==> src/rtl/regfile_pkg.sv <==
// Shared register-file definitions: sizes, write record and the round-robin pick function.
package regfile_pkg;

  localparam int RF_AW    = 5;
  localparam int RF_DW    = 32;
  localparam int RF_NREGS = 32;

  typedef struct packed {
    logic [RF_AW-1:0] rd;
    logic [RF_DW-1:0] data;
  } rf_wr_t;

  // First set bit of valid scanning upward from ptr, wrapping at n (n in 2..4, ptr < n).
  function automatic logic [1:0] rr_pick(input logic [3:0] valid, input logic [1:0] ptr,
                                         input logic [2:0] n);
    logic [1:0] pick;
    logic       found;
    logic [2:0] idx;
    pick  = '0;
    found = 1'b0;
    for (int k = 0; k < 4; k++) begin
      idx = {1'b0, ptr} + 3'(k);
      if (idx >= n) idx = idx - n;
      if (3'(k) < n && !found && valid[idx[1:0]]) begin
        pick  = idx[1:0];
        found = 1'b1;
      end
    end
    return pick;
  endfunction

endpackage

==> src/rtl/regfile_write_arbiter_rr_arbiter.sv <==
// Round-robin requester pick with its rotating priority pointer.
module rr_arbiter
  import regfile_pkg::*;
#(
  parameter int NREQ = 2
) (
  input  logic            clk,
  input  logic            rst_n,
  input  logic [NREQ-1:0] valid,
  input  logic            hold,
  output logic [NREQ-1:0] ready,
  output logic [1:0]      win,
  output logic            any
);

  logic [1:0] ptr;
  logic [3:0] vpad;
  logic       go;

  always_comb begin
    vpad             = '0;
    vpad[NREQ-1:0]   = valid;
  end

  assign any = |valid;
  assign win = rr_pick(vpad, ptr, 3'(NREQ));
  // ready is gated by rst_n so nothing looks accepted while the stage is held in reset.
  assign go  = any & ~hold & rst_n;

  always_comb begin
    ready = '0;
    for (int i = 0; i < NREQ; i++) ready[i] = go && (win == 2'(i));
  end

  always_ff @(posedge clk or negedge rst_n) begin
    if (!rst_n) ptr <= '0;
    else if (any && !hold) ptr <= (win == 2'(NREQ-1)) ? 2'd0 : win + 2'd1;
  end

endmodule

==> src/rtl/regfile_write_arbiter.sv <==
// Shares the regfile write port among NREQ requesters through one registered stage.
// Optional in-flight bitmap enabled by RFARB_SCOREBOARD_EN.
module regfile_write_arbiter
  import regfile_pkg::*;
#(
  parameter int NREQ = 2,
  parameter int DW   = RF_DW,
  parameter int AW   = RF_AW
) (
  input  logic               clk,
  input  logic               rst_n,
  input  logic [NREQ-1:0]    req_valid,
  output logic [NREQ-1:0]    req_ready,
  input  logic [NREQ*AW-1:0] req_rd,
  input  logic [NREQ*DW-1:0] req_data,
  input  logic               freeze,
  output logic               rf_regwrite,
  output logic [AW-1:0]      rf_rd,
  output logic [DW-1:0]      rf_writedata,
  output logic [1:0]         grant_id,
  output logic [2**AW-1:0]   pending
);

  logic [1:0]    win;
  logic          any, accept, commit;
  logic [AW-1:0] rd_a   [4];
  logic [DW-1:0] data_a [4];

  logic          stage_v;
  logic [AW-1:0] stage_rd;
  logic [DW-1:0] stage_data;
  logic [1:0]    stage_id;

  rr_arbiter #(.NREQ(NREQ)) u_arb (
    .clk   (clk),
    .rst_n (rst_n),
    .valid (req_valid),
    .hold  (freeze),
    .ready (req_ready),
    .win   (win),
    .any   (any)
  );

  always_comb begin
    for (int i = 0; i < 4; i++) begin
      rd_a[i]   = '0;
      data_a[i] = '0;
    end
    for (int i = 0; i < NREQ; i++) begin
      rd_a[i]   = req_rd[i*AW +: AW];
      data_a[i] = req_data[i*DW +: DW];
    end
  end

  assign accept = any & ~freeze;
  assign commit = stage_v & ~freeze;

  always_ff @(posedge clk or negedge rst_n) begin
    if (!rst_n) begin
      stage_v    <= 1'b0;
      stage_rd   <= '0;
      stage_data <= '0;
      stage_id   <= '0;
    end else if (!freeze) begin
      stage_v <= any;
      if (any) begin
        stage_rd   <= rd_a[win];
        stage_data <= data_a[win];
        stage_id   <= win;
      end
    end
  end

  // x0 writes travel through the stage but never assert the enable.
  assign rf_regwrite  = commit & (stage_rd != '0);
  assign rf_rd        = stage_rd;
  assign rf_writedata = stage_data;
  assign grant_id     = stage_id;

`ifdef RFARB_SCOREBOARD_EN
  logic [2**AW-1:0] pend_q, pend_nxt;

  // Clear on commit first so a same-edge accept to the same register wins.
  always_comb begin
    pend_nxt = pend_q;
    if (commit) pend_nxt[stage_rd] = 1'b0;
    if (accept) pend_nxt[rd_a[win]] = 1'b1;
    pend_nxt[0] = 1'b0;
  end

  always_ff @(posedge clk or negedge rst_n) begin
    if (!rst_n) pend_q <= '0;
    else        pend_q <= pend_nxt;
  end

  assign pending = pend_q;
`else
  assign pending = '0;
`endif

endmodule

==> config.mk <==
export PLATFORM = asap7
export DESIGN_NAME = regfile_write_arbiter
export DESIGN_NICKNAME = d
export VERILOG_FILES = /design/src/rtl/regfile_pkg.sv /design/src/rtl/regfile_write_arbiter_rr_arbiter.sv /design/src/rtl/regfile_write_arbiter.sv
export SDC_FILE = /design/constraint.sdc
export NUM_CORES = 1
export LEC_CHECK = 0
export BUFFER_PORTS_ARGS = -buffer_cell BUFx2_ASAP7_75t_R
export CAP_MARGIN = 20
export CORE_ASPECT_RATIO = 0.8
export CORE_MARGIN = 1
export CORE_UTILIZATION = 48
export CORNER = TC
export CTS_BUF_LIST = BUFx2_ASAP7_75t_R
export DETAILED_ROUTE_END_ITERATION = 8
export PLACE_DENSITY = 0.95
export REMOVE_ABC_BUFFERS = 1
export SYNTH_ARGS = -nofsm -noshare
export SYNTH_HDL_FRONTEND = slang
export SYNTH_SLANG_ARGS = --single-unit
==> constraint.sdc <==
# times in ps, capacitances in fF
create_clock -name clk -period 286 [get_ports clk]
set_input_delay 14.3 -clock clk [delete_from_list [all_inputs] [get_ports clk]]
set_output_delay 14.3 -clock clk [all_outputs]
set_load 0.5 [all_outputs]
; Word-level counts from Yosys, hierarchy flattened
; Index checks and enable logic that the tools add are counted.
; W data, S select, Z words.
[word_totals]
romBits = 0
ram_bits = 0
n_memories = 0
out_inout_bits = 74
regBits = 42
in_bits = 79
latchBits = 0
wordCells = 47
[op_classes]
div_mod_pow = 0
addsub = 4
n_reduce_logical = 10
n_bitwise = 6
n_mul = 0
eq_ne = 1
magnitude_cmp = 5
mux = 16
shifts = 0
[ops]
columns = op, n
row1 = $bmux W32 S2, 1
row2 = $mux W32, 2
row3 = $bmux W5 S2, 1
row4 = $mux W2, 5
row5 = $mux W5, 2
row6 = $lt A2 B3 Y1 const B, 2
row7 = $reduce_bool A5 Y1, 1
row8 = $and A1 B1 Y1, 4
row9 = $bmux W1 S2, 2
row10 = $logic_and A1 B1 Y1, 4
row11 = $sub A2 B2 Y2 const B, 2
row12 = $add A2 B1 Y3 const B, 1
row13 = $ge A3 B2 Y1 const B, 1
row14 = $ge A3 B3 Y1 const B, 1
row15 = $mux W1, 3
row16 = $not A2 Y3, 1
row17 = $add A2 B1 Y2 const B, 1
row18 = $eq A2 B1 Y1 const B, 1
row19 = $ge A2 B2 Y1 const B, 1
row20 = $logic_not A1 Y1, 2
row21 = $logic_not A2 Y1, 1
row22 = $reduce_and A2 Y1, 1
row23 = $reduce_or A2 Y1, 1
row24 = $not A1 Y1, 1

; Depth between registers and ports, before layout
; Gate-level depths: netlist of the first run.
[depth]
word_depth = 12
mapped_depth = 5
depth_no_buf = 3

; Cells and area by module
; From an unflattened synthesis of the first run, not the netlist that was laid out.
[hier_totals]
hier_cells = 302
area_unflattened_um2 = 37.339
[modules_own_cells]
columns = module, seq_area_each_um2, instances, area_per_inst_um2, cells_each
row1 = regfile_write_arbiter, 15.163, 1, 35.954, 288
row2 = rr_arbiter, 0.379, 1, 1.385, 14

; Worst setup path after synthesis of the first run
; OpenSTA, ideal clock, no wires.
[synth_timing]
kind = register -> register
startpoint = register u_arb.ptr[0]
endpoint = register stage_rd[4], in the netlist rf_rd[4]
setup_time_ps = 8.5
arrival_time_ps = 186.6
synth_period_minus_slack_ps = 195.1
setup_slack_ps = 90.9
stages_incl_launch_ff = 6
n_path_buf = 2
t_required_ps = 277.5
path_cell_list = DFFASRHQNx1 > INVx1 > OA211x2 > BUFx6f > BUFx4f > AO222x2
[synth_between]
elab_chain_cells = 12
[synth_lines]
columns = element, line_no
row1 = from (decl), regfile_write_arbiter_rr_arbiter.sv:16  ; logic [1:0] ptr;
row2 = from (signal assigned), regfile_write_arbiter_rr_arbiter.sv:37  ; else if (any && !hold) ptr <= (win == 2'(NREQ-1)) ? 2'd0 : win + 2'd1;
row3 = branches (longest 7 deep; another with $add A2 B1 Y3), n/a
row4 = $mux W2 (*), regfile_pkg.sv:24  ; if (3'(k) < n && !found && valid[idx[1:0]]) begin
row5 = $not A2 Y3 (not written as such) (*), regfile_write_arbiter.sv:67  ; stage_rd <= rd_a[win];
row6 = $bmux W5 S2 (*), regfile_write_arbiter.sv:67
row7 = $mux W5 (not written as such) (*) (2 in a row), regfile_write_arbiter.sv:67
row8 = to (signal assigned), regfile_write_arbiter.sv:67
row9 = to (decl), regfile_write_arbiter.sv:30  ; logic [AW-1:0] stage_rd;
; Mark *: on every way between the ends. The select of a mux whose other input is x is not followed.
; A chain may end at the register's enable or synchronous reset.

; Final worst setup path of the first run
[layout_timing]
startpoint = register u_arb.ptr[0]
endpoint = output port req_ready[1]
[layout_between]
elab_chain_cells = 10
[layout_lines]
columns = element, line_no
row1 = branches (longest 7 deep; another with $add A2 B1 Y3), n/a
row2 = $mux W2 (*), regfile_pkg.sv:24
row3 = $eq A2 B1 Y1 (*), regfile_write_arbiter_rr_arbiter.sv:32  ; for (int i = 0; i < NREQ; i++) ready[i] = go && (win == 2'(i));
row4 = $logic_and A1 B1 Y1 (*), regfile_write_arbiter_rr_arbiter.sv:32
row5 = to (decl), regfile_write_arbiter.sv:13  ; output logic [NREQ-1:0] req_ready,
; Marks and branches as above.

==> results.md, run 1 <==
Yosys:
- The post-synthesis share of cell area spent on xor and xnor gates is 0%.
- The number of instances in the synthesized netlist is 177.
- Counting distinct cell types in the post-synthesis netlist gives 15.
- The library cell occupying the most area in the post-synthesis netlist is DFFASRHQNx1_ASAP7_75t_R.
- The synthesis-stage register bit count is 40.
- Counting instances in the post-synthesis netlist gives the leading cell types as INVx1_ASAP7_75t_R (42), BUFx2_ASAP7_75t_R (41), DFFASRHQNx1_ASAP7_75t_R (40).
- The post-synthesis area per instance is 0.1591 um^2.
- In the post-synthesis netlist, the biggest area contributors are DFFASRHQNx1_ASAP7_75t_R (54%), AO222x2_ASAP7_75t_R (23%), BUFx2_ASAP7_75t_R (11%).
- By area, the combinational part of the netlist is dominated by compound AO/OA/AOI/OAI gates.
- The simple-gate area share of the yosys netlist is 1.346%.
- In this run the biggest area consumer among cell types represents 53.86% of the synthesized area.
- The total of warnings raised by yosys is 1.
- The async set or reset register ratio after synthesis is 100.0%.
- The most used standard cell by instance count after synthesis is INVx1_ASAP7_75t_R.
- Summing the areas of all compound-gate instances in the mapped netlist gives 25.17% of the synthesized area.
- The post-synthesis sequential area ratio is 53.86%.
- Summing every instance area after synthesis gives 28.15 um^2.
- The fraction of the mapped netlist area in adder cells is 0%.
- The most instantiated flip-flop cell in the synthesis netlist is DFFASRHQNx1_ASAP7_75t_R.

Floorplan:
- The core region is 57.59 um^2.
- The chip width is 10.56 um.
- The y dimension of the die is 8.850 um.
- The floorplan has 25 rows.
- Once the floorplan was initialized, standard cells occupied 48.89% of the core.
- The floorplan step defined a die boundary enclosing 93.47 um^2.
- The number of top-level design ports is 153.

Global routing:
- Global routing finished with a remaining overflow of 0.
- The global-route layer with the greatest usage is M3.
- The number of global-route vias before repair was 2818.
- In the global route stage, overall resource usage came out at 11.28%.
- The first global-routing pass estimated 1333 um of wire.
- The largest net degree at the start of global routing is 40.
- The M3 track demand over resource in global routing is 23.23%.
- The fraction of M2 tracks used by global routing is 22.05%.
- Global routing consumed, on the M4 layer, 4.980% of the routing resources.

Worst setup path:
- STA classifies the critical path startpoint as a register.
- The register-to-register path setup slack is 49 ps.
- The origin of the critical flop-to-flop path is u_arb.ptr[0].
- The slowest stage cell on the critical path is DFFASRHQNx1_ASAP7_75t_R.
- The delay of the slowest cell on the worst path is 71 ps.
- Of all nets on the critical path, the largest fanout is 20.
- The capture instance of the worst register-to-register path is rf_writedata[30].
- Traced cell by cell, the critical path runs through INVx1 -> OA211x2 -> AND2x2 -> BUFx2.
- The startpoint-to-endpoint class of the critical path is register to primary output.
- The depth of the worst register-to-register path is 4.
- The required time of the worst setup path is 272 ps.
- The data arrival time of the worst path is 261 ps.
- The worst setup path is captured at a primary output.

Detailed routing:
- The routed via count is 2868.
- The number of iterations in the first detailed-routing pass is 4.
- The detailed router finished its first iteration with 63 violations.
- The total wire length after detailed routing is 874 um.
- The detail route stage leaves a number of antenna-violating nets equal to 0.
- The DRC violation count after routing is 0.
- The average wire per standard cell is 1.896 um.
- Using the TritonRoute via totals, the vias-per-cell ratio works out to 6.221.

Cells and area:
- The finished cells cover 44.47 um^2.
- The area taken by flip-flops and latches is 15.16 um^2.
- Once layout is complete, the cells apart from fillers number 461.
- Counting the fill cells in the layout gives 279.
- The repair_antennas step left the layout with diodes totalling 0.
- In the final layout, the multi-input gates occupy 7.698 um^2.
- The net count of the finished layout is 492.
- Relative to the synthesized area, the layout overhead comes to 57.95%.
- The fraction of layout instances using a drive strength above 1 is 60.83%.

Run status:
- The flow ran to the end, and the final reports show no timing, DRC or antenna violations.

Hold path:
- The path category of the worst min-delay check is input port to register.
- The worst hold path was traced through 3 stages.
- The end point of the worst hold path is rf_rd[4].
- The startpoint identified for the worst hold timing path is req_rd[4].

Clocking:
- Gates resized during post-CTS repair numbered 0.
- The count of clock tree sinks is 40.
- The number of buffers between clock root and the deepest sink is 2.
- Counting the buffers created by CTS gives 5.
- The CTS tree is done.
- The later pin in the worst-skew pair is clocked with a latency of 51 ps.
- In this run the number of H-tree levels came out at 2.
- The clock transition at the register clock pins on the worst setup and hold paths after CTS is 34 ps.
- The root buffer cell chosen for the clock tree is BUFx2_ASAP7_75t_R.

STA:
- The final count of negative-setup-slack endpoints is 0.
- The portion of the clock cycle consumed by the worst path in the final layout is 96.25%.
- The final setup TNS is 0 ps.
- Measured against its own limit, the worst slew margin works out to 74.39%.
- The maximum operating frequency is 3633 MHz.
- Setup repair after global routing left no endpoint under its margin.
- The final count of hold timing violations is 0.
- The clock tree skew after final layout is 4.731 ps.
- The minimum clock period after layout is 275.3 ps.
- The number of pins with negative max-slew slack in the final report is 0.
- The transition time at the pin with the least slew margin is 81.95 ps.

Power and ir drop:
- The largest vdd supply drop is 2.634 mV.
- The total power divided by cell area is 8885 nW/um^2.
- The standby leakage power is 28.11 nW.

Flow run:
- The max-capacitance violation count is 0.

Place:
- The placed instances occupy a cell area of 38.11 um^2.
- The total placed cells including tap cells is 375.
- Routability-driven placement finished with a final weighted congestion of 0.5558.
- The half-perimeter wire length after detailed placement is 581.1 um.
- The count of buffers added on input and output ports is 119.
[registers in the layout, summed over array words and instances, names as in the netlist]
name / cells
stage_v: 1
rf_writedata: 32
rf_rd: 5
grant_id: 1
u_arb.ptr: 1
[worst max path at each step]
stage	startpoint	to	slack [ps]	cells after the start
2_1_floorplan	req_valid[0]	rf_rd[0]	72	3
5_1_grt	u_arb.ptr[0]	req_ready[1]	5	4
6_report	u_arb.ptr[0]	req_ready[1]	11	4
3_3_place_gp	u_arb.ptr[0]	rf_writedata[21]	59	3
4_1_cts	u_arb.ptr[0]	req_ready[0]	11	3
3_5_place_dp	u_arb.ptr[0]	rf_writedata[5]	55	3
[power by group]
part           internal [mW]  total, mW  leakage (nW)  switching (mW)
sequential             0.164      0.173          6.84         0.00921
combinational         0.0929      0.157          20.9          0.0638
clock                 0.0181     0.0654         0.341          0.0472
[kinds of logic after synthesis]
logic type,after synthesis
buf+inv,88
compound gates,43
flops,40
simple gates,4
other cells,2
[metal layers]
layer / vias to the layer above / wire [um]
M5: 0 / 64
M4: 88 / 124
M7: - / 0
M1: 1002 / -
M2: 1460 / 259
M6: 0 / 0
M3: 318 / 426
[placed cells by master, fill, tap and decap left out, drive strengths merged]
cell type / n
AND5: 1
DFFASRHQN: 40
AO222: 37
TIEHI: 40
AND2: 2
OAI21: 1
TIELO: 33
OR3: 1
AO21: 3
BUF: 206
INV: 43
OA211: 4
[per-stage QoR]
stage | power (mW) | util, % | hold WS [ps] | worst slack, ps
CTS | 0.3921 | 76.89 | 2.142 | 10.93
global route | 0.4071 | 77.22 | 0.1725 | 5.313
finish | 0.3951 | 77.22 | 1.766 | 10.74
detailed placement | 0.2950 | 66.18 | 30.73 | 55.36
floorplan | 0.2364 | - | -6.863 | 72.09
global placement | 0.2925 | 66.18 | 29.42 | 58.91
[what timing repair did]
item,4_1_cts,5_1_grt
setup endpoints to repair,1,1
hold endpoints to repair,56,1
setup buffers,0,0
hold buffers,78,1
pin swaps,1,1
cloned,1,1
[worst max-delay path: cells and delay by family, from the launching register on]
family          cells  cell delay (ps)
flops               1               71
simple gates        1               34
buf+inv             2               38
compound gates      1               58
[final cells by class]
cell class / count / area share [%]
sequential: 40 / 34.10
clock buffer: 5 / 0.8197
tap: 50 / 3.279
tie: 73 / 7.180
multi-input combinational: 49 / 17.31
timing repair buffer: 201 / 33.05
inverter: 43 / 4.262
No activity file was read; power rests on OpenSTA's default activity.
==> run 2: changes to the inputs <==
--- a/config.mk
+++ b/config.mk
@@ -5,15 +5,15 @@
 export SDC_FILE = /design/constraint.sdc
 export NUM_CORES = 1
 export LEC_CHECK = 0
-export BUFFER_PORTS_ARGS = -buffer_cell BUFx2_ASAP7_75t_R
+export BUFFER_PORTS_ARGS = -buffer_cell BUFx4_ASAP7_75t_R
 export CAP_MARGIN = 20
 export CORE_ASPECT_RATIO = 0.8
-export CORE_MARGIN = 1
-export CORE_UTILIZATION = 48
+export CORE_MARGIN = 1.2
+export CORE_UTILIZATION = 35
 export CORNER = TC
 export CTS_BUF_LIST = BUFx2_ASAP7_75t_R
 export DETAILED_ROUTE_END_ITERATION = 8
-export PLACE_DENSITY = 0.95
+export PLACE_DENSITY = 0.76
 export REMOVE_ABC_BUFFERS = 1
 export SYNTH_ARGS = -nofsm -noshare
 export SYNTH_HDL_FRONTEND = slang
==> results.md, run 2 (synthesis gave the netlist of run 1 again) <==
Clocking:
- The CTS buffer count is 5 (unchanged).
- The tree is rooted in a BUFx2_ASAP7_75t_R.
- The CTS tree is done.
- The count of clock tree sinks is 40 (unchanged).
- The number of buffers between clock root and the deepest sink is 2 (unchanged).
- The insertion delay of the later-clocked pin in the worst-skew pair was 51 ps (about the same).
- The H-tree depth is 2 (unchanged).
- The post-CTS setup buffer count is 0 (unchanged).
- The clock transition at the register clock pins on the worst setup and hold paths after CTS is 38 ps (+4 ps).

Power and ir drop:
- The overall power of the completed layout is 0.4279 mW (+8.3%).
- The standby leakage power is 34.69 nW (+23%).
- The largest vdd supply drop is 2.825 mV (+7.3%).
- The total power divided by cell area was 8863 nW/um^2 (-0.25%).

Detailed routing:
- The count of routing violations after the opening detailed-route iteration is 63 (unchanged).
- The DRC violation count after routing is 0 (unchanged).
- The average wire per standard cell is 1.864 um (-1.7%).
- The remaining antenna violation count is 0 (unchanged).
- The routed via count is 2770 (-3.4%).
- The number of iterations in the first detailed-routing pass is 4 (unchanged).
- The detail-routed via count per cell came to 5.881 (-5.5%).
- The total wire length after detailed routing is 878 um (+0.46%).

Cells and area:
- The combined area of the multi-input logic cells is 7.465 um^2 (-3.0%).
- The fraction of layout instances using a drive strength above 1 is 61.02% (+0.19 points).
- The number of fill cells came to 419 (+50%).
- The growth of design area from synthesis to finish is 71.47%.
- The flip-flop count of the largest register after layout came to 32 (unchanged).
- The number of antenna cells inserted is 0 (unchanged).
- The library cells used most frequently in the layout, excluding fill and tap cells, are BUFx4_ASAP7_75t_R (119), BUFx2_ASAP7_75t_R (83), INVx1_ASAP7_75t_R (42), DFFASRHQNx1_ASAP7_75t_R (40), TIEHIx1_ASAP7_75t_R (40).
- The post-route cell area was 48.27 um^2 (+8.6%).
- Leaving out fill and tap cells, the most frequent cell in the layout is BUFx4_ASAP7_75t_R.
- The area taken by flip-flops and latches is 15.16 um^2 (unchanged).
- The number of standard cells in the layout, taps in and fillers out is 471 (+2.2%).
- The net total in the final layout is 491 (-0.20%).

STA:
- The transition time at the pin with the least slew margin was 180.2 ps (+98.24 ps).
- The worst slew margin relative to its limit came to 43.69% (-31 points).
- The portion of the clock cycle consumed by the worst path in the final layout is 94.11% (-2.1 points).
- Setup repair after global routing left no endpoint under its margin.
- The final count of hold timing violations is 0 (unchanged).
- The minimum clock period after layout is 269.2 ps (-6.100 ps).
- The maximum operating frequency is 3715 MHz (+2.3%).
- The clock tree skew after final layout is 3.613 ps (-1.118 ps).
- The final count of negative-setup-slack endpoints is 0 (unchanged).
- The final setup TNS is 0 ps (unchanged).
- The number of pins with negative max-slew slack in the final report is 0 (unchanged).

Place:
- The half-perimeter wire length after detailed placement is 636.6 um (+9.6%).
- The cell area after placement was 42.05 um^2 (+10%).
- The total placed cells including tap cells is 385 (+2.7%).
- The final weighted congestion of routability-driven global placement is 0.5444 (-2.1%).
- The number of port buffers is 119 (unchanged).

Global routing:
- The total global routing overflow is 0 (unchanged).
- The global router's overall resource usage is 8.213% (-3.1 points).
- The number of global-route vias before repair is 2812 (-0.21%).
- The global-route wire length before repair was 1352 um (+1.4%).
- The largest net degree at the start of global routing is 41 (+2.5%).

Worst setup path:
- The delay of the slowest cell on the worst path was 64 ps (-8 ps).
- The data arrival time of the worst path is 255 ps (-6 ps).
- By startpoint and endpoint, the worst setup path is classified as register to primary output.
- The number of buffer and inverter instances along the worst setup path is 3 (+1).
- The biggest fanout along the worst timing path is 20 (unchanged).
- The required time of the worst setup path came to 272 ps (about the same).
- The worst setup path is captured at a primary output.
- On the critical path, the stage with the largest delay is an instance of DFFASRHQNx1_ASAP7_75t_R.
- STA classifies the critical path startpoint as a register.
- Traced cell by cell, the critical path runs through INVx1 -> OA211x2 -> BUFx3 -> AND2x2 -> BUFx4.
- The register-to-register path setup slack is 49 ps (about the same).
- The kind of cell with the highest combined delay along the critical path is buffers and inverters.

Floorplan:
- The y dimension of the die is 10.42 um (+18%).
- The floorplan row count came to 29 (+16%).
- The chip width came to 12.43 um (+18%).
- The number of top-level design ports is 153 (unchanged).
- The placeable core region came to 77.80 um^2 (+35%).
- The die area is 129.5 um^2 (+39%).
- The starting utilization of the core area came to 36.19% (-13 points).

Flow run:
- The max-capacitance violation count is 0 (unchanged).

Run status:
- The run finished with clean final reports.

Hold path:
- In this run the worst hold path is classified as input port to register.
==> run 2: changes by cell type in the layout (fill, tap and decap cells not counted) <==
| cell | delta |
|---|---|
| BUFx2_ASAP7_75t_R | -120 |
| OA211x2_ASAP7_75t_R | -2 |
| INVx2_ASAP7_75t_R | +3 |
| BUFx4_ASAP7_75t_R | +119 |
| BUFx6f_ASAP7_75t_R | +1 |
| BUFx3_ASAP7_75t_R | +1 |
==> run 2: final cells by class <==
class,count,share of cell area [%]
Clock buffer,5,0.7551
Timing Repair Buffer,202,37.96
Inverter,43,3.926
Clock inverter,3,0.3624
Sequential cell,40,31.41
Multi-Input combinational cell,47,15.46
Tap cell,58,3.503
Tie cell,73,6.614
==> run 2: final timing paths <==
check | startpoint | to | depth (start not counted)
setup reg to reg | u_arb.ptr[0] | rf_writedata[11] | 4
max in group asynchronous | rst_n | rf_writedata[2] | 3
hold / removal | req_data[7] | rf_writedata[7] | 3
min in group asynchronous | rst_n | rf_writedata[17] | 3
setup / recovery | u_arb.ptr[0] | req_ready[1] | 5
hold reg to reg | stage_v | stage_v | 1
==> run 2: timing repair <==
item | in CTS | in global routing
hold buffers | 77 | 1
endpoints found under the hold margin | 78 | 1
gates resized for setup | 0 | 0
==> run 2: stage by stage <==
step | hold WS [ps] | setup WS, ps | util [%]
after floorplan | -6.863 | 72.09 | -
after global placement | 37.95 | 71.69 | 54.05
after detailed placement | 38.16 | 71.09 | 54.05
after CTS | 0.1616 | 17.10 | 61.96
after global routing | 2.333 | 4.213 | 62.05
final | 6.603 | 16.84 | 62.05
==> run 2: power breakdown <==
group / internal (mW) / leakage (nW) / switching, mW
clock network: 0.0206 / 0.495 / 0.0535
logic: 0.119 / 27.4 / 0.0618
registers: 0.164 / 6.84 / 0.00888
==> run 2: worst reg2reg max path: stages, from the launching register on <==
cell and delay (ps):
DFFASRHQNx1_ASAP7_75t_R 65, OA211x2_ASAP7_75t_R 61, BUFx6f_ASAP7_75t_R 43, AO222x2_ASAP7_75t_R 50
BUFx2_ASAP7_75t_R 20
==> run 2: layer usage <==
metal	up-vias	wire, um	share of wire (%)	global-route usage [%]
M7	-	0	0	0
M6	0	0	0	0
M5	0	86	9.8	4.541
M4	101	127	14	4.616
M3	254	396	45	15.80
M2	1418	268	31	15.57
M1	997	-	-	-
==> run 3: changes to the inputs <==
--- a/config.mk
+++ b/config.mk
@@ -5,6 +5,7 @@
 export SDC_FILE = /design/constraint.sdc
 export NUM_CORES = 1
 export LEC_CHECK = 0
+export ABC_AREA = 1
 export BUFFER_PORTS_ARGS = -buffer_cell BUFx4_ASAP7_75t_R
 export CAP_MARGIN = 20
 export CORE_ASPECT_RATIO = 0.8
@@ -13,7 +14,7 @@
 export CORNER = TC
 export CTS_BUF_LIST = BUFx2_ASAP7_75t_R
 export DETAILED_ROUTE_END_ITERATION = 8
-export PLACE_DENSITY = 0.76
+export PLACE_DENSITY = 0.69
 export REMOVE_ABC_BUFFERS = 1
 export SYNTH_ARGS = -nofsm -noshare
 export SYNTH_HDL_FRONTEND = slang
==> results.md, run 3 <==
Global routing:
- The largest net degree at the start of global routing is 41 (unchanged).
- The total global routing overflow was 0 (unchanged).
- The global router's overall resource usage is 7.325% (-0.89 points).
- The number of global-route vias before repair is 4035 (+43%).
- The global-route wire length before repair is 1916 um (+42%).

Yosys:
- The simple-gate area share of the yosys netlist came to 14.72% (+13 points).
- The post-synthesis compound-gate area fraction was 32.97% (+7.8 points).
- By count the netlist is led by INVx1_ASAP7_75t_R (113), NAND2x1_ASAP7_75t_R (75), BUFx2_ASAP7_75t_R (52).
- By area, the combinational part of the netlist is dominated by compound AO/OA/AOI/OAI gates.
- The post-synthesis share of cell area spent on xor and xnor gates came to 0% (unchanged).
- In the post-synthesis netlist, the cell with the most instances is INVx1_ASAP7_75t_R.
- The total of warnings raised by yosys came to 1 (unchanged).
- The post-synthesis sequential area ratio is 31.57% (-22 points).
- By area the synthesized netlist is led by DFFASRHQNx1_ASAP7_75t_R (32%), AOI211x1_ASAP7_75t_R (14%), NAND2x1_ASAP7_75t_R (14%).
- Of all cell types, the one taking the most synthesized area is DFFASRHQNx1_ASAP7_75t_R.
- The async set or reset register ratio after synthesis was 100.0% (unchanged).
- The most instantiated flip-flop cell in the synthesis netlist is DFFASRHQNx1_ASAP7_75t_R.
- The post-synthesis area per instance is 0.1154 um^2 (-27%).
- The fraction of post-synthesis cell area in the top cell type by area is 31.57% (-22 points).
- The synthesis-stage register bit count is 40 (unchanged).
- The number of instances in the synthesized netlist came to 416 (+140%).
- The fraction of the mapped netlist area in adder cells is 0% (unchanged).
- The distinct cell type count of the synthesized netlist is 19 (+4).
- The cell area after technology mapping is 48.03 um^2 (+71%).

Cells and area:
- The most common library cell in the layout ignoring fill and taps is BUFx4_ASAP7_75t_R.
- The net total in the final layout was 710 (+45%).
- The flip-flop count of the largest register after layout was 32 (unchanged).
- Leaving out fill and tap cells, the most frequent cells in the layout are BUFx4_ASAP7_75t_R (119), INVx1_ASAP7_75t_R (113), NAND2x1_ASAP7_75t_R (75), BUFx2_ASAP7_75t_R (73), OAI21x1_ASAP7_75t_R (41).
- The final standard cell utilization of the core came to 50.46% (-12 points).
- The combined area of the multi-input logic cells is 22.91 um^2 (+210%).
- The area taken by flip-flops and latches is 15.16 um^2 (unchanged).
- The fraction of layout instances using a drive strength above 1 came to 33.23% (-28 points).
- The number of fill cells came to 716 (+71%).
- The growth of design area from synthesis to finish is 40.28%.
- The number of antenna cells inserted was 0 (unchanged).

Floorplan:
- The die area is 199.5 um^2 (+54%).
- The y dimension of the die is 12.88 um (+24%).
- The floorplan row count is 38 (+31%).
- The starting utilization of the core area was 35.97% (-0.22 points).
- The number of top-level design ports is 153 (unchanged).
- The chip width was 15.50 um (+25%).
- The placeable core region was 133.5 um^2 (+72%).

Clocking:
- TritonCTS built the clock tree.
- The clock transition at the register clock pins on the worst setup and hold paths after CTS is 42 ps (+4 ps).
- The insertion delay of the later-clocked pin in the worst-skew pair is 55 ps (+4 ps).
- The CTS buffer count came to 5 (unchanged).
- In this run the clock root is driven by a BUFx2_ASAP7_75t_R.
- The H-tree depth is 2 (unchanged).
- The total of cells resized after clock tree synthesis is 0 (unchanged).
- The count of clock tree sinks is 40 (unchanged).
- The number of buffers between clock root and the deepest sink is 2 (unchanged).

Detailed routing:
- The remaining antenna violation count is 0 (unchanged).
- The routed via count is 3914 (+41%).
- The DRC violation count after routing is 0 (unchanged).
- The average wire per standard cell came to 1.694 um (-9.2%).
- The number of iterations in the first detailed-routing pass came to 3 (-1).
- The detail-routed via count per cell is 5.528 (-6.0%).
- The total wire length after detailed routing is 1199 um (+37%).
- The count of routing violations after the opening detailed-route iteration is 52 (-17%).

Place:
- The half-perimeter wire length after detailed placement is 894.3 um (+40%).
- The number of port buffers is 119 (unchanged).
- The worst slack at placement was 52.64 ps (-18.45 ps).
- The final weighted congestion of routability-driven global placement is 0.5163 (-5.2%).

Worst setup path:
- The startpoint-to-endpoint class of the critical path is register to primary output.
- The delay of the slowest cell on the worst path is 72 ps (+8 ps).
- The register-to-register path setup slack is 43 ps (-5 ps).
- The worst setup path is launched from a register.
- The startpoint of the worst setup timing path is u_arb.ptr[0].
- The data arrival time of the worst path is 255 ps (about the same).
- Walking the worst path, the cells encountered are NAND2x1 -> AO21x1 -> NOR2x1 -> BUFx4.
- The required time of the worst setup path is 272 ps (about the same).
- The biggest fanout along the worst timing path is 7 (-65%).
- The slowest stage cell on the critical path is DFFASRHQNx1_ASAP7_75t_R.
- The endpoint kind of the worst setup timing path is a primary output.
- The origin of the critical flop-to-flop path is u_arb.ptr[0].

STA:
- The clock tree skew after final layout was 6.275 ps (+2.662 ps).
- The final count of negative-setup-slack endpoints was 0 (unchanged).
- The minimum clock period after layout is 268.9 ps (-0.3001 ps).
- The final count of hold timing violations is 0 (unchanged).
- The number of pins with negative max-slew slack in the final report was 0 (unchanged).
- The worst slew margin relative to its limit is 60.22% (+17 points).
- The worst-case setup margin in the final layout is 17.14 ps (+0.3001 ps).
- The transition time at the pin with the least slew margin came to 127.3 ps (-52.89 ps).
- The portion of the clock cycle consumed by the worst path in the final layout is 94.01% (-0.10 points).
- The final setup TNS is 0 ps (unchanged).
- The worst hold margin is 2.430 ps (-4.173 ps).
- The maximum operating frequency was 3719 MHz (+0.11%).
- Setup repair after global routing left no endpoint under its margin.

Power and ir drop:
- The share of total power consumed by net switching came to 38.70% (+9.7 points).
- The largest vdd supply drop came to 2.076 mV (-27%).
- The power spent charging and discharging nets came to 0.1856 mW (+49%).
- The clock network fraction of design power was 16.1% (-1.2 points).
- The standby leakage power is 44.96 nW (+30%).
- The relative contribution of combinational cells to total power is 48.8% (+6.4 points).
- The internal power component is 0.2940 mW (-3.2%).
- The fraction of power consumed by sequential logic came to 35.1% (-5.2 points).
- The overall power of the completed layout is 0.4797 mW (+12%).
- The total power divided by cell area is 7120 nW/um^2 (-20%).

Hold path:
- The launch instance of the worst min-delay path is req_data[53].
- The path class of the tightest hold or removal check is input port to register.

Run status:
- The flow ran to the end, and the final reports show no timing, DRC or antenna violations.

Flow run:
- The max-capacitance violation count is 0 (unchanged).
## run 3: cell types whose count changed in the layout (fill, tap and decap cells not counted), sizes merged, moves of 2 or more
cell	change
INV	+73
NAND2	+75
AOI21	+37
NOR2	+2
OA211	-2
OAI21	+40
BUF	-4
AO222	-37
AO21	-2
AOI211	+38
## run 3: worst paths after layout
check | depth (start not counted) | endpoint
worst max-delay path | 4 | req_ready[0]
worst min-delay path | 5 | rf_writedata[21]
worst max register to register | 6 | rf_writedata[2]
worst min register to register | 1 | grant_id[0]
max in group asynchronous | 3 | rf_rd[2]
min in group asynchronous | 3 | rf_writedata[13]
## run 3: power groups by stage
stage                     clock network (mW)  registers, mW  logic [mW]
after floorplan                            0          0.179       0.112
after global placement                     0          0.173       0.217
after detailed placement                   0          0.173       0.218
after CTS                             0.0791          0.169       0.234
after global routing                  0.0837          0.170       0.248
final                                 0.0772          0.169       0.234
## run 3: cells by family (layout without fill, tap and decap cells)
group                  Yosys count  after routing
buffers and inverters          177            322
AO/OA/AOI/OAI                  117            117
AND/OR/NAND/NOR                 80             80
flip-flops                      40             40
other                            2             73
## run 3: cell type report
class                      count  share of cell area [%]
inverter                     116                   7.596
tie                           73                   4.739
sequential                    40                   22.51
multi-input combinational    197                   34.00
clock buffer                   5                  0.5410
clock inverter                 3                  0.2597
tap                           76                   3.289
timing repair buffer         198                   27.07
## run 3: metrics by stage
stage               cells  instance area (um^2)
finish                708                 67.37
global route          708                 67.37
CTS                   703                 67.01
detailed placement    632                 61.88
global placement      632                 61.88
floorplan             426                 46.38
## run 3: repair_timing
item / 4_1_cts / 5_1_grt
setup buffers: 0 / 0
hold buffers: 63 / 5
hold endpoints to repair: 54 / 5
## run 3: layer usage
metal / up-vias / routed length (um) / track usage (%) / part of all wire [%]
M7: - / 0 / 0 / 0
M1: 1582 / - / - / -
M2: 2001 / 489 / 17.16 / 41
M4: 67 / 133 / 2.962 / 11
M3: 264 / 524 / 13.81 / 44
M5: 0 / 52 / 1.875 / 4.3
M6: 0 / 0 / 0 / 0
## run 3: critical path, delay by kind of cell, from the launching register on
kind	cells	cell delay (ps)
compound gates	1	39
buf+inv	1	27
flops	1	72
simple gates	2	61
